`src/rtl/irq_arb_pkg.sv`:
```
// irq_arb_pkg: shared sizing defaults, arbiter state encoding and priority helper
package irq_arb_pkg;
  localparam int N_DEF = 32;
  localparam int IDW_DEF = 5;
  localparam int N_MAX = 64;
  localparam int IDW_MAX = 6;
  typedef enum logic {IDLE, PRESENT} state_t;
  // Highest set bit wins; an empty vector yields index 0.
  function automatic logic [IDW_MAX-1:0] highest_index(input logic [N_MAX-1:0] v);
    highest_index = '0;
    for (int i = 0; i < N_MAX; i++) if (v[i]) highest_index = IDW_MAX'(i);
  endfunction
endpackage

```
`src/rtl/irq_req_sync.sv`:
```
// irq_req_sync: two-flop synchronizer for active-low requests with assertion-edge detect
module irq_req_sync #(
  parameter int N = 32
) (
  input  logic         clk,
  input  logic         rst,
  input  logic [N-1:0] req_n,
  output logic [N-1:0] sync2,
  output logic [N-1:0] fall
);
  logic [N-1:0] sync1, prev_n;
  // Everything resets high so a line held low across reset shows a fresh edge.
  always_ff @(posedge clk or posedge rst)
    if (rst) begin
      sync1  <= '1;
      sync2  <= '1;
      prev_n <= '1;
    end else begin
      sync1  <= req_n;
      sync2  <= sync1;
      prev_n <= sync2;
    end
  assign fall = prev_n & ~sync2;
endmodule

```
`src/rtl/irq_pending_arbiter.sv`:
```
// irq_pending_arbiter: latches synchronized requests as pending and presents the
// highest eligible index over a valid/ready handshake, clearing it on acceptance.
module irq_pending_arbiter
  import irq_arb_pkg::*;
#(
  parameter int N = N_DEF,
  parameter int IDW = IDW_DEF,
  parameter int EDGE_MODE = 1
) (
  input  logic           clk,
  input  logic           rst,
  input  logic [N-1:0]   req_n,
  input  logic [N-1:0]   mask,
  input  logic           en,
  input  logic           vec_ready,
  output logic           vec_valid,
  output logic [IDW-1:0] vec_id,
  output logic           pend_any
);
  state_t state, state_nx;
  logic [N-1:0] sync2, fall, pending, pending_nx, elig, clr;
  logic [IDW-1:0] winner;
  logic accept;
  irq_req_sync #(.N(N)) u_sync (.clk(clk), .rst(rst), .req_n(req_n), .sync2(sync2), .fall(fall));
  assign accept = vec_valid & vec_ready;
  assign elig = pending & ~mask & {N{en}};
  assign winner = IDW'(highest_index(N_MAX'(elig)));
  assign vec_valid = state == PRESENT;
  // Set is OR-ed after clear so an edge landing on the accept cycle survives.
  always_comb begin
    clr = accept ? N'(1) << vec_id : '0;
    pending_nx = EDGE_MODE != 0 ? (pending & ~clr) | fall : ~sync2;
    state_nx = state == IDLE ? (|elig ? PRESENT : IDLE) : (accept ? IDLE : PRESENT);
  end
  always_ff @(posedge clk or posedge rst)
    if (rst) begin
      state    <= IDLE;
      pending  <= '0;
      vec_id   <= '0;
      pend_any <= 1'b0;
    end else begin
      state    <= state_nx;
      pending  <= pending_nx;
      pend_any <= |(pending & ~mask);
      if (state == IDLE && |elig) vec_id <= winner;
    end
endmodule
```
`config.mk`:
```
export PLATFORM = asap7
export DESIGN_NAME = irq_pending_arbiter
export DESIGN_NICKNAME = d
export VERILOG_FILES = /design/src/rtl/irq_arb_pkg.sv /design/src/rtl/irq_req_sync.sv /design/src/rtl/irq_pending_arbiter.sv
export SDC_FILE = /design/constraint.sdc
export NUM_CORES = 1
export LEC_CHECK = 0
export ABC_CLOCK_PERIOD_IN_PS = 610
export BUFFER_PORTS_ARGS = -buffer_cell BUFx2_ASAP7_75t_R
export CORE_MARGIN = 1
export CORE_UTILIZATION = 48
export CORNER = BC
export DETAILED_ROUTE_END_ITERATION = 10
export PLACE_DENSITY_LB_ADDON = 0.2
export SYNTH_ARGS = -nofsm -noshare
export SYNTH_HDL_FRONTEND = slang
export SYNTH_HIERARCHICAL = 1
export SYNTH_MINIMUM_KEEP_SIZE = 0
export SYNTH_SLANG_ARGS = --single-unit
export TNS_END_PERCENT = 10
```
`constraint.sdc`:
```
# times in ps, capacitances in fF
create_clock -name clk -period 610 [get_ports clk]
set_clock_uncertainty 15 [all_clocks]
set_input_delay 183 -clock clk [delete_from_list [all_inputs] [get_ports clk]]
set_output_delay 183 -clock clk [all_outputs]
set_load 2 [all_outputs]
```
Word level (Yosys, flattened, before mapping)
Index checks and enable logic that the tools add are counted.
{"block": "word_totals", "wordCells": 56, "regBits": 135, "out_inout_bits": 7, "inputBits": 68}
{"block": "op_classes", "n_mux": 35, "shift": 1, "reduce_logical": 3, "n_bitwise": 10}
{"operator": "$mux 5", "n": 29}
{"operator": "$and 32x32->32", "n": 4}
{"operator": "$not 32->32", "n": 3}
{"operator": "$reduce_or 32->1", "n": 2}
{"operator": "$mux 32", "n": 1}
{"operator": "$or 32x32->32", "n": 1}
{"operator": "$shl 1x5->32 const A", "n": 1}
{"operator": "$mux 1", "n": 4}
{"operator": "$mux 2", "n": 1}
{"operator": "$and 1x1->1", "n": 1}
{"operator": "$logic_and 1x1->1", "n": 1}
{"operator": "$not 1->1", "n": 1}

Logic depth before layout (Yosys ltp)
Gate-level depths: netlist (run 1).
{"block": "depth", "ltp_word": 34, "depth_mapped": 9, "mapped_depth_nobuf": 8}

Cells and area by module
Netlist (run 1), hierarchy kept.
{"mod": "irq_req_sync", "instances": 1, "area_each_um2": 45.344, "seq_area_each_um2": 36.392, "cells_each": 194}
{"mod": "irq_pending_arbiter", "instances": 1, "area_each_um2": 33.519, "seq_area_each_um2": 14.784, "cells_each": 225}

Least setup slack after synthesis (run 1)
No wires, ideal clock.
{"block": "synth_timing", "kind": "in2reg", "start": "input port mask[17]", "end": "register vec_id[0]", "slack_ps": 232.8, "path_buffers": 1, "required_time_ps": 579.7, "setup_time_ps": 15.3, "stages": 9, "t_arrival_ps": 346.9, "path_cell_list": "OA22x2 > OA211x2 > AND4x1 > NAND2x1 > OR5x1 > BUFx6f > NAND3x2 > AOI211x1 > AOI21x1"}
{"block": "synth_between", "elab_chain_len": 18, "word_cells_on_any_way": 20, "cone_classes": "15 x mux; 3 x bitwise; 2 x reduce/logical"}
{"element": "start, declared", "line": "irq_pending_arbiter.sv:13", "rtl": "input logic [N-1:0] mask,"}
{"element": "$not 32->32 *", "line": "irq_pending_arbiter.sv:26", "rtl": "assign elig = pending & ~mask & {N{en}};"}
{"element": "$and 32x32->32 * (2 in series)", "line": "irq_pending_arbiter.sv:26"}
{"element": "$mux 5 (15 in series)", "line": "irq_arb_pkg.sv:11", "rtl": "for (int i = 0; i < N_MAX; i++) if (v[i]) highest_index = IDW_MAX'(i);"}
{"element": "end signal, assigned", "line": "irq_pending_arbiter.sv:45", "rtl": "if (state == IDLE && |elig) vec_id <= winner;"}
{"element": "end, declared", "line": "irq_pending_arbiter.sv:17", "rtl": "output logic [IDW-1:0] vec_id,"}
Every way passes the cells marked *; elsewhere a longest branch is shown, timed or not.
A chain may end at the register's enable or synchronous reset.

Worst setup path in the final report (run 1)
{"block": "layout_timing", "start": "register vec_id[0]", "end": "output port vec_id[0]"}
No word-level cell between the ends.

==> results of run 1 <==
==> area by class of cell <==
type | count | area, µm² | share of cell area (%)
sequential | 135 | 51.18 | 52.14
multi-input combinational | 196 | 22.34 | 22.76
tie | 135 | 5.905 | 6.016
timing repair buffer | 75 | 5.540 | 5.645
inverter | 85 | 5.147 | 5.244
clock buffer | 23 | 4.593 | 4.679
tap | 94 | 2.741 | 2.793
clock inverter | 8 | 0.7144 | 0.7279
==> worst max-delay path: stages, from the launching register on <==
cell,delay (ps)
DFFASRHQNx1,58
INVx1,25
BUFx2,21
==> through the flow <==
step	setup slack [ps]	hold WS, ps	instance area [µm²]	instances
3_3_place_gp	213.4	15.89	92.85	720
6_report	245.9	13.50	98.15	751
3_5_place_dp	210.1	16.05	92.85	720
5_1_grt	239.7	14.62	98.15	751
2_1_floorplan	51.87	15.83	84.68	552
4_1_cts	246.7	13.72	98.15	751
==> flip-flops by register name, indices dropped and copies added, names as in the netlist <==
register,cells
pend_any,1
pending,32
vec_valid,1
u_sync/sync1,32
u_sync/prev_n,32
u_sync/sync2,32
vec_id,5
==> synth_stat cells, drive strengths merged, types with 4 or more instances <==
cell	number
AND3	13
AO21	9
AO221	4
AOI21	32
DFFASRHQN	135
INV	85
NAND2	11
NOR2	44
OA21	6
OA211	4
OA22	6
OAI21	5
OAI22	4
OR2	38
==> cell families after synthesis <==
kind of cell	synth area share, %
AO/OA/AOI/OAI	12.13
flip-flops	64.89
AND/OR/NAND/NOR	16.20
other	0.1109
buffers and inverters	6.674
==> path summary, 6_finish.rpt <==
check | from | to | slack, ps | cells past startpoint
max | vec_id[0] | vec_id[0] | 246 | 2
min in group asynchronous | rst | u_sync/sync1[2] | 154 | 2
min | u_sync/sync1[10] | u_sync/sync2[10] | 14 | 1
min reg2reg | u_sync/sync1[10] | u_sync/sync2[10] | 14 | 1
max reg2reg | pending[16] | vec_id[0] | 346 | 8
max in group asynchronous | rst | u_sync/sync1[4] | 324 | 3
==> metal layers <==
layer  global-route usage, %  vias to the layer above
M5                     3.673                        0
M7                         0                        -
M1                         -                     1642
M4                     2.977                       65
M3                     15.62                      257
M2                     16.34                     2497
M6                         0                        0
==> where the power goes <==
group	switching (W)	leakage, nW	internal, W
Clock	0.000136	4.89	0.000217
Combinational	0.0000482	25.3	0.0000307
Sequential	0.0000161	16.5	0.000292
Total	0.000200	46.7	0.000539
==> results.sh, run 1 <==
export IMPL_hold_path_class="reg -> reg"
export IMPL_io_buffer_count=74
export IMPL_setup_viol=0
export IMPL_timing_worst_slew_pin_value_ps=246.9
export IMPL_dp_hpwl_um=990.2
export IMPL_h_tree_depth=4
export IMPL_yosys_warnings=33
export IMPL_fin_tns_setup_ps=0
export IMPL_postCtsSetupRepairBufs=0
export IMPL_yosysSeqAreaShare_pct=64.89
export IMPL_wirelength_mm=1.297
export IMPL_grt_overflow=0
export IMPL_end_kind="output port"
export IMPL_maxCapViolations=0
export IMPL_drive_above_1_share_pct=36.07
export IMPL_start_util_pct=48.76
export IMPL_drt_first_pass_iters=3
export IMPL_rsz0062_at_grt="no"
export IMPL_die_h_um=14.82
export IMPL_ctsResizeCount=0
export IMPL_async_flop_share_pct=100.0
export IMPL_grt_max_degree=56
export IMPL_clk_latency_ps=62
export IMPL_die_area_um2=219.5
export IMPL_n_antenna_cell=0
export IMPL_wl_m3_um=669
export IMPL_synth_top_area_share_pct=64.89
export IMPL_power_total_w=0.0007395
export IMPL_postRouteAntennaNets=0
export IMPL_outcome="finished, final reports clean"
export IMPL_cts_tree="done"
export IMPL_drc_errors=0
export IMPL_numCtsBuffers=17
export IMPL_fin_crit_sh_pct=59.69
export IMPL_drtIter0Drc=81
export IMPL_viasPerCell=5.940
export IMPL_rows=47
export IMPL_syn_area_per_cell_um2=0.1882
export IMPL_grt_usage_pct=7.806
export IMPL_final_util_pct=60.69
export IMPL_clk_pin_slew_ps=11
export IMPL_cts_sinks=135
export IMPL_relSlewSlack_pct=22.85
export IMPL_io_pins=75
export IMPL_die_w_um=14.82
export IMPL_core_area_um2=161.7
export IMPL_synthTopCellsByArea="DFFASRHQNx1, NOR2x2, AOI21x1"
export IMPL_nets=713
export IMPL_crit_arrival_ps=166
export IMPL_dr_wl_m4_um=115
export IMPL_p_per_area_nw_per_um2=7534
export IMPL_avgRoutedWirePerCell_um=1.727
export IMPL_cts_hold_buf=0
export IMPL_leakagePower_nw=46.72
export IMPL_hold_viol_final=0
export IMPL_cts_buffer_depth=2
export IMPL_path_class="reg -> out"
export IMPL_grt_pass1_wl_mm=2.075
export IMPL_top_layer="M5"
export IMPL_synthDistinctLibCells=34
export IMPL_ys_ff_latch=135
export IMPL_globalplace_congestion=0.5883
export IMPL_wl_m2_um=435
export IMPL_min_period_ps=364.1
export IMPL_netlist_area_um2=78.86
export IMPL_fill_cells=841
export IMPL_area_delta_synth_final_pct=24.46
export IMPL_final_cell_mix="DFFASRHQNx1, TIEHIx1, BUFx2, INVx1, INVx4"
export IMPL_vias=4461
export IMPL_cts_root_buf="BUFx4"
export IMPL_startpoint_type="register"
export IMPL_crit_path_max_fanout=6
export IMPL_grt_pass1_vias=4390
export IMPL_max_freq_ghz=2.747
export IMPL_cp_data_required_time_ps=412
export IMPL_synth_flop_cell="DFFASRHQNx1"
export IMPL_syn_inst=419
export IMPL_maxSlewViolCount=0
export IMPL_ir_drop_mv=2.322
export IMPL_yosysTopAreaCell="DFFASRHQNx1"
Note: power is estimated with default switching activity, not from simulation.
==> run 2: changes to the inputs <==
- ABC_AREA: not set -> 1
- ABC_CLOCK_PERIOD_IN_PS: 610 -> 370
- clock period: 610 -> 370 ps (I/O delays scaled with it)
==> run 2 against run 1 <==
Global-route usage is 0.16 points lower. Flip-flop and latch count stayed put. Die area is 1.9% higher. Largest cell class unchanged. First-iteration DRC count is 88% higher. Cell area is 1.4% higher. Synthesized area is 2.2% higher. Wire length is 0.62% higher. Combinational power is 85% higher.
==> results.sh, run 2 <==
export IMPL_yosysTopAreaCell="DFFASRHQNx1"
export IMPL_drc_errors=0
export IMPL_cp_data_required_time_ps=244
export IMPL_postRouteAntennaNets=0
export IMPL_rsz0062_at_grt="no"
export IMPL_wl_m3_um=679
export IMPL_crit_path_max_fanout=18
export IMPL_clk_pin_slew_ps=11
export IMPL_die_h_um=14.96
export IMPL_numCtsBuffers=17
export IMPL_max_freq_ghz=3.165
export IMPL_postCtsSetupRepairBufs=0
export IMPL_path_class="reg -> out"
export IMPL_wl_m2_um=441
export IMPL_synth_top_area_share_pct=63.49
export IMPL_vias=4755
export IMPL_io_buffer_count=74
export IMPL_async_flop_share_pct=100.0
export IMPL_netlist_area_um2=80.60
export IMPL_yosysSeqAreaShare_pct=63.49
export IMPL_grt_usage_pct=7.648
export IMPL_cts_sinks=135
export IMPL_io_pins=75
export IMPL_cts_root_buf="BUFx4"
export IMPL_synth_comb_area_leader="simple AND/OR/NAND/NOR gates"
export IMPL_preCtsSetupSlack_ps=34.97
export IMPL_avgRoutedWirePerCell_um=1.625
export IMPL_rrSetupSlack_ps=102
export IMPL_dp_hpwl_um=979.5
export IMPL_r2r_cells=11
export IMPL_cts_hold_buf=0
export IMPL_h_tree_depth=4
export IMPL_end_kind="output port"
export IMPL_globalplace_congestion=0.5656
export IMPL_crit_arrival_ps=190
export IMPL_holdPathEnd="u_sync/sync2[31]"
export IMPL_maxCapViolations=0
export IMPL_reg2reg_to="vec_id[1]"
export IMPL_leakagePower_nw=44.41
export IMPL_cts_buffer_depth=2
export IMPL_fill_cells=829
export IMPL_area_delta_synth_final_pct=23.48
export IMPL_ir_drop_mv=3.877
export IMPL_wirelength_mm=1.305
export IMPL_clk_latency_ps=65
export IMPL_min_path_cells=1
export IMPL_grt_overflow=0
export IMPL_rows=47
export IMPL_drt_first_pass_iters=2
export IMPL_fin_hold_ws_ps=11.92
export IMPL_setup_viol=0
export IMPL_cts_tree="done"
export IMPL_multi_input_area_um2=21.37
export IMPL_core_area_um2=163.8
export IMPL_nets=765
export IMPL_finalWorstSetupSlack_ps=54.07
export IMPL_synth_flop_cell="DFFASRHQNx1"
export IMPL_ys_ff_latch=135
export IMPL_critical_path_slowest_cell="DFFASRHQNx1"
export IMPL_n_antenna_cell=0
export IMPL_startpoint_type="register"
export IMPL_drtIter0Drc=152
export IMPL_fin_tns_setup_ps=0
export IMPL_yosysMostFrequentCell="DFFASRHQNx1"
export IMPL_maxSlewViolCount=0
export IMPL_grt_pass1_vias=4737
export IMPL_timing_worst_slew_pin_value_ps=111.0
export IMPL_start_util_pct=49.21
export IMPL_hold_viol_final=0
export IMPL_seqCellArea_um2=51.18
export IMPL_yosys_warnings=33
export IMPL_synthTopCellsByArea="DFFASRHQNx1, NOR2x2, INVx1"
export IMPL_final_cell_mix="DFFASRHQNx1, TIEHIx1, INVx1, BUFx2, AO21x1"
export IMPL_ctsResizeCount=0
export IMPL_min_period_ps=315.9
export IMPL_synthDistinctLibCells=29
export IMPL_hold_path_class="reg -> reg"
export IMPL_grt_pass1_wl_mm=2.192
export IMPL_dr_wl_m4_um=121
export IMPL_min_from="u_sync/sync1[31]"
export IMPL_p_per_area_nw_per_um2=12300
export IMPL_drive_above_1_share_pct=28.77
export IMPL_max_stage_delay_ps=78
export IMPL_die_area_um2=223.7
export IMPL_synthSimpleGateAreaFrac_pct=17.24
export IMPL_reg2reg_from="pending[10]"
export IMPL_die_w_um=14.96
export IMPL_fin_crit_sh_pct=85.39
export IMPL_outcome="finished, final reports clean"
export IMPL_crit_chain="INVx1, BUFx2"
export IMPL_viasPerCell=5.922
export IMPL_syn_area_per_cell_um2=0.1700
export IMPL_grt_max_degree=40
export IMPL_netlist_top_cells_count="DFFASRHQNx1, INVx1, AO21x1"
export IMPL_synthAdderAreaFrac_pct=0
export IMPL_syn_inst=474
export IMPL_synth_xor_area_share_pct=0
export IMPL_power_total_w=0.001224
export IMPL_synth_compound_area_share_pct=9.280
export IMPL_relSlewSlack_pct=65.33
==> run 2: cell types whose count changed in the layout (fill, tap and decap cells not counted), moves of 12 or more <==
| cell | previous run | this run |
|---|---|---|
| AO21x1 | 9 | 42 |
| NOR2x1 | 12 | 24 |
| AOI21x1 | 32 | 10 |
| INVx1 | 52 | 95 |
| OR2x2 | 34 | 3 |
| OR5x1 | 1 | 32 |
==> run 2: kinds of logic after synthesis <==
family | after synthesis
AO/OA/AOI/OAI | 75
flip-flops | 135
other | 2
AND/OR/NAND/NOR | 122
buffers and inverters | 140
==> run 2: per-stage QoR <==
stage	cell area, µm²	util, %	instances
2_1_floorplan	86.43	-	607
3_5_place_dp	94.46	57.68	772
3_3_place_gp	94.46	57.68	772
6_report	99.52	60.77	803
4_1_cts	99.52	60.77	803
5_1_grt	99.52	60.77	803
==> run 2: area by class of cell <==
cell class / count / area share, %
well taps: 94 / 2.754
tie cells: 135 / 5.933
multi-input cells: 197 / 21.48
flip-flops and latches: 135 / 51.42
clock inverters: 10 / 0.8204
repair buffers: 83 / 6.270
inverters: 128 / 7.061
clock buffers: 21 / 4.263
==> run 2: critical path: cells and delay by family, from the launching register on <==
kind,cells,cell delay (ps)
buffers and inverters,2,43
DFF,1,78
==> run 2: worst max path at each step <==
stage,from,to
global placement,mask[10],vec_id[1]
detailed placement,mask[10],vec_id[1]
finish,vec_id[2],vec_id[2]
global route,vec_id[2],vec_id[2]
CTS,vec_id[2],vec_id[2]
floorplan,rst,u_sync/prev_n[0]
==> run 2: routing by layer <==
layer | vias up | share of wire [%] | global-route usage [%]
M1 | 1787 | - | -
M4 | 56 | 9.3 | 3.180
M3 | 266 | 52 | 15.65
M2 | 2646 | 34 | 15.75
M5 | 0 | 4.8 | 3.072
M6 | 0 | 0 | 0
M7 | - | 0 | 0
==> run 2: where the power goes <==
group | leakage [nW] | switching, W | internal [W]
sequential | 16.5 | 0.0000357 | 0.000481
combinational | 23.3 | 0.0000923 | 0.0000536
clock | 4.63 | 0.000224 | 0.000337
==> run 3: changes to the inputs <==
- ABC_AREA: 1 -> not set
- CORE_UTILIZATION: 48 -> 58
==> run 3 against run 2 <==
Worst hold slack better by 1.2 ps. Largest cell class unchanged. Clock power down 5.5%. Critical endpoint is now vec_id[0]. Via count down 6.4%.
==> results.sh, run 3 (same netlist as run 1, synthesis figures left out) <==
export IMPL_crit_path_max_fanout=6
export IMPL_cts_tree="done"
export IMPL_die_h_um=13.66
export IMPL_numCtsBuffers=17
export IMPL_final_cell_mix="DFFASRHQNx1, TIEHIx1, BUFx2, INVx1, OR2x2"
export IMPL_min_path_cells=1
export IMPL_fin_hold_ws_ps=13.15
export IMPL_max_freq_ghz=3.457
export IMPL_grt_overflow=0
export IMPL_cts_buffer_depth=2
export IMPL_min_period_ps=289.3
export IMPL_r2r_cells=8
export IMPL_drtIter0Drc=82
export IMPL_die_w_um=13.66
export IMPL_start_util_pct=59.90
export IMPL_rows=42
export IMPL_area_delta_synth_final_pct=24.42
export IMPL_hold_path_class="reg -> reg"
export IMPL_outcome="finished, final reports clean"
export IMPL_dp_hpwl_mm=1.025
export IMPL_stdcell_area_um2=98.12
export IMPL_rrSetupSlack_ps=106
export IMPL_fin_crit_sh_pct=78.19
export IMPL_leakagePower_nw=46.39
export IMPL_ctsResizeCount=0
export IMPL_grt_pass1_vias=4474
export IMPL_final_util_pct=74.53
export IMPL_ir_drop_mv=6.264
export IMPL_startpoint_type="register"
export IMPL_core_area_um2=131.7
export IMPL_crit_arrival_ps=163
export IMPL_drt_first_pass_iters=4
export IMPL_grt_pass1_wl_mm=2.093
export IMPL_h_tree_depth=4
export IMPL_reg2reg_to="vec_id[0]"
export IMPL_grt_usage_pct=9.370
export IMPL_timing_worst_slew_pin_value_ps=125.7
export IMPL_maxCapViolations=0
export IMPL_crit_buf_inv=2
export IMPL_dpl_cell_area_um2=92.90
export IMPL_min_from="u_sync/sync1[11]"
export IMPL_end_kind="output port"
export IMPL_die_area_um2=186.6
export IMPL_crit_chain="INVx1, BUFx2"
export IMPL_clk_latency_ps=61
export IMPL_setup_viol=0
export IMPL_drc_errors=0
export IMPL_wirelength_mm=1.284
export IMPL_vias=4452
export IMPL_nets=717
export IMPL_holdPathEnd="u_sync/sync2[11]"
export IMPL_drive_above_1_share_pct=36.56
export IMPL_critical_path_slowest_cell="DFFASRHQNx1"
export IMPL_cts_root_buf="BUFx4"
export IMPL_globalplace_congestion=0.5911
export IMPL_io_buffer_count=74
export IMPL_grt_max_degree=40
export IMPL_p_per_area_nw_per_um2=11910
export IMPL_io_pins=75
export IMPL_postCtsSetupRepairBufs=0
export IMPL_n_antenna_cell=0
export IMPL_hold_viol_final=0
export IMPL_postRouteAntennaNets=0
export IMPL_cts_hold_buf=0
export IMPL_cp_data_required_time_ps=244
export IMPL_reg2reg_from="pending[16]"
export IMPL_clk_pin_slew_ps=12
export IMPL_path_class="reg -> out"
export IMPL_power_total_w=0.001169
export IMPL_max_stage_delay_ps=57
export IMPL_viasPerCell=5.968
export IMPL_avgRoutedWirePerCell_um=1.721
export IMPL_fin_tns_setup_ps=0
export IMPL_relSlewSlack_pct=60.71
export IMPL_rsz0062_at_grt="no"
export IMPL_maxSlewViolCount=0
export IMPL_critPathTopFamily="flip-flops"
export IMPL_cts_sinks=135
[run 3: area by class of cell]
class,instances,area (µm²)
clock buffer,20,3.689
clock inverter,12,1.531
fill,629,33.53
inverter,85,5.147
multi-input combinational,196,22.34
sequential,135,51.18
tap,84,2.449
tie,135,5.905
timing repair buffer,79,5.890
[run 3: where the power goes]
part / internal, W / total [W] / switching [W]
logic: 0.0000517 / 0.000132 / 0.0000798
clock network: 0.000295 / 0.000531 / 0.000236
registers: 0.000480 / 0.000506 / 0.0000265
[run 3: worst max-delay path by stage]
stage / from / endpoint / slack, ps / cells after the start
after floorplan: rst / u_sync/prev_n[0] / 61 / 1
after global placement: mask[18] / vec_id[0] / 46 / 9
after detailed placement: mask[18] / vec_id[0] / 41 / 9
after CTS: vec_id[0] / vec_id[0] / 80 / 2
after global routing: vec_id[0] / vec_id[0] / 75 / 2
final: vec_id[0] / vec_id[0] / 81 / 2
[run 3: through the flow]
step,worst slack (ps),cells
after floorplan,61.29,552
after global placement,45.93,714
after detailed placement,41.43,714
after CTS,80.36,746
after global routing,75.22,746
final,80.70,746
[run 3: routing by layer]
metal / up-vias / global-route usage [%] / wire length, µm
M7: - / 0 / 0
M6: 0 / 0 / 0
M5: 0 / 4.366 / 70
M4: 60 / 3.373 / 139
M3: 297 / 20.33 / 701
M2: 2444 / 18.04 / 372
M1: 1651 / - / -
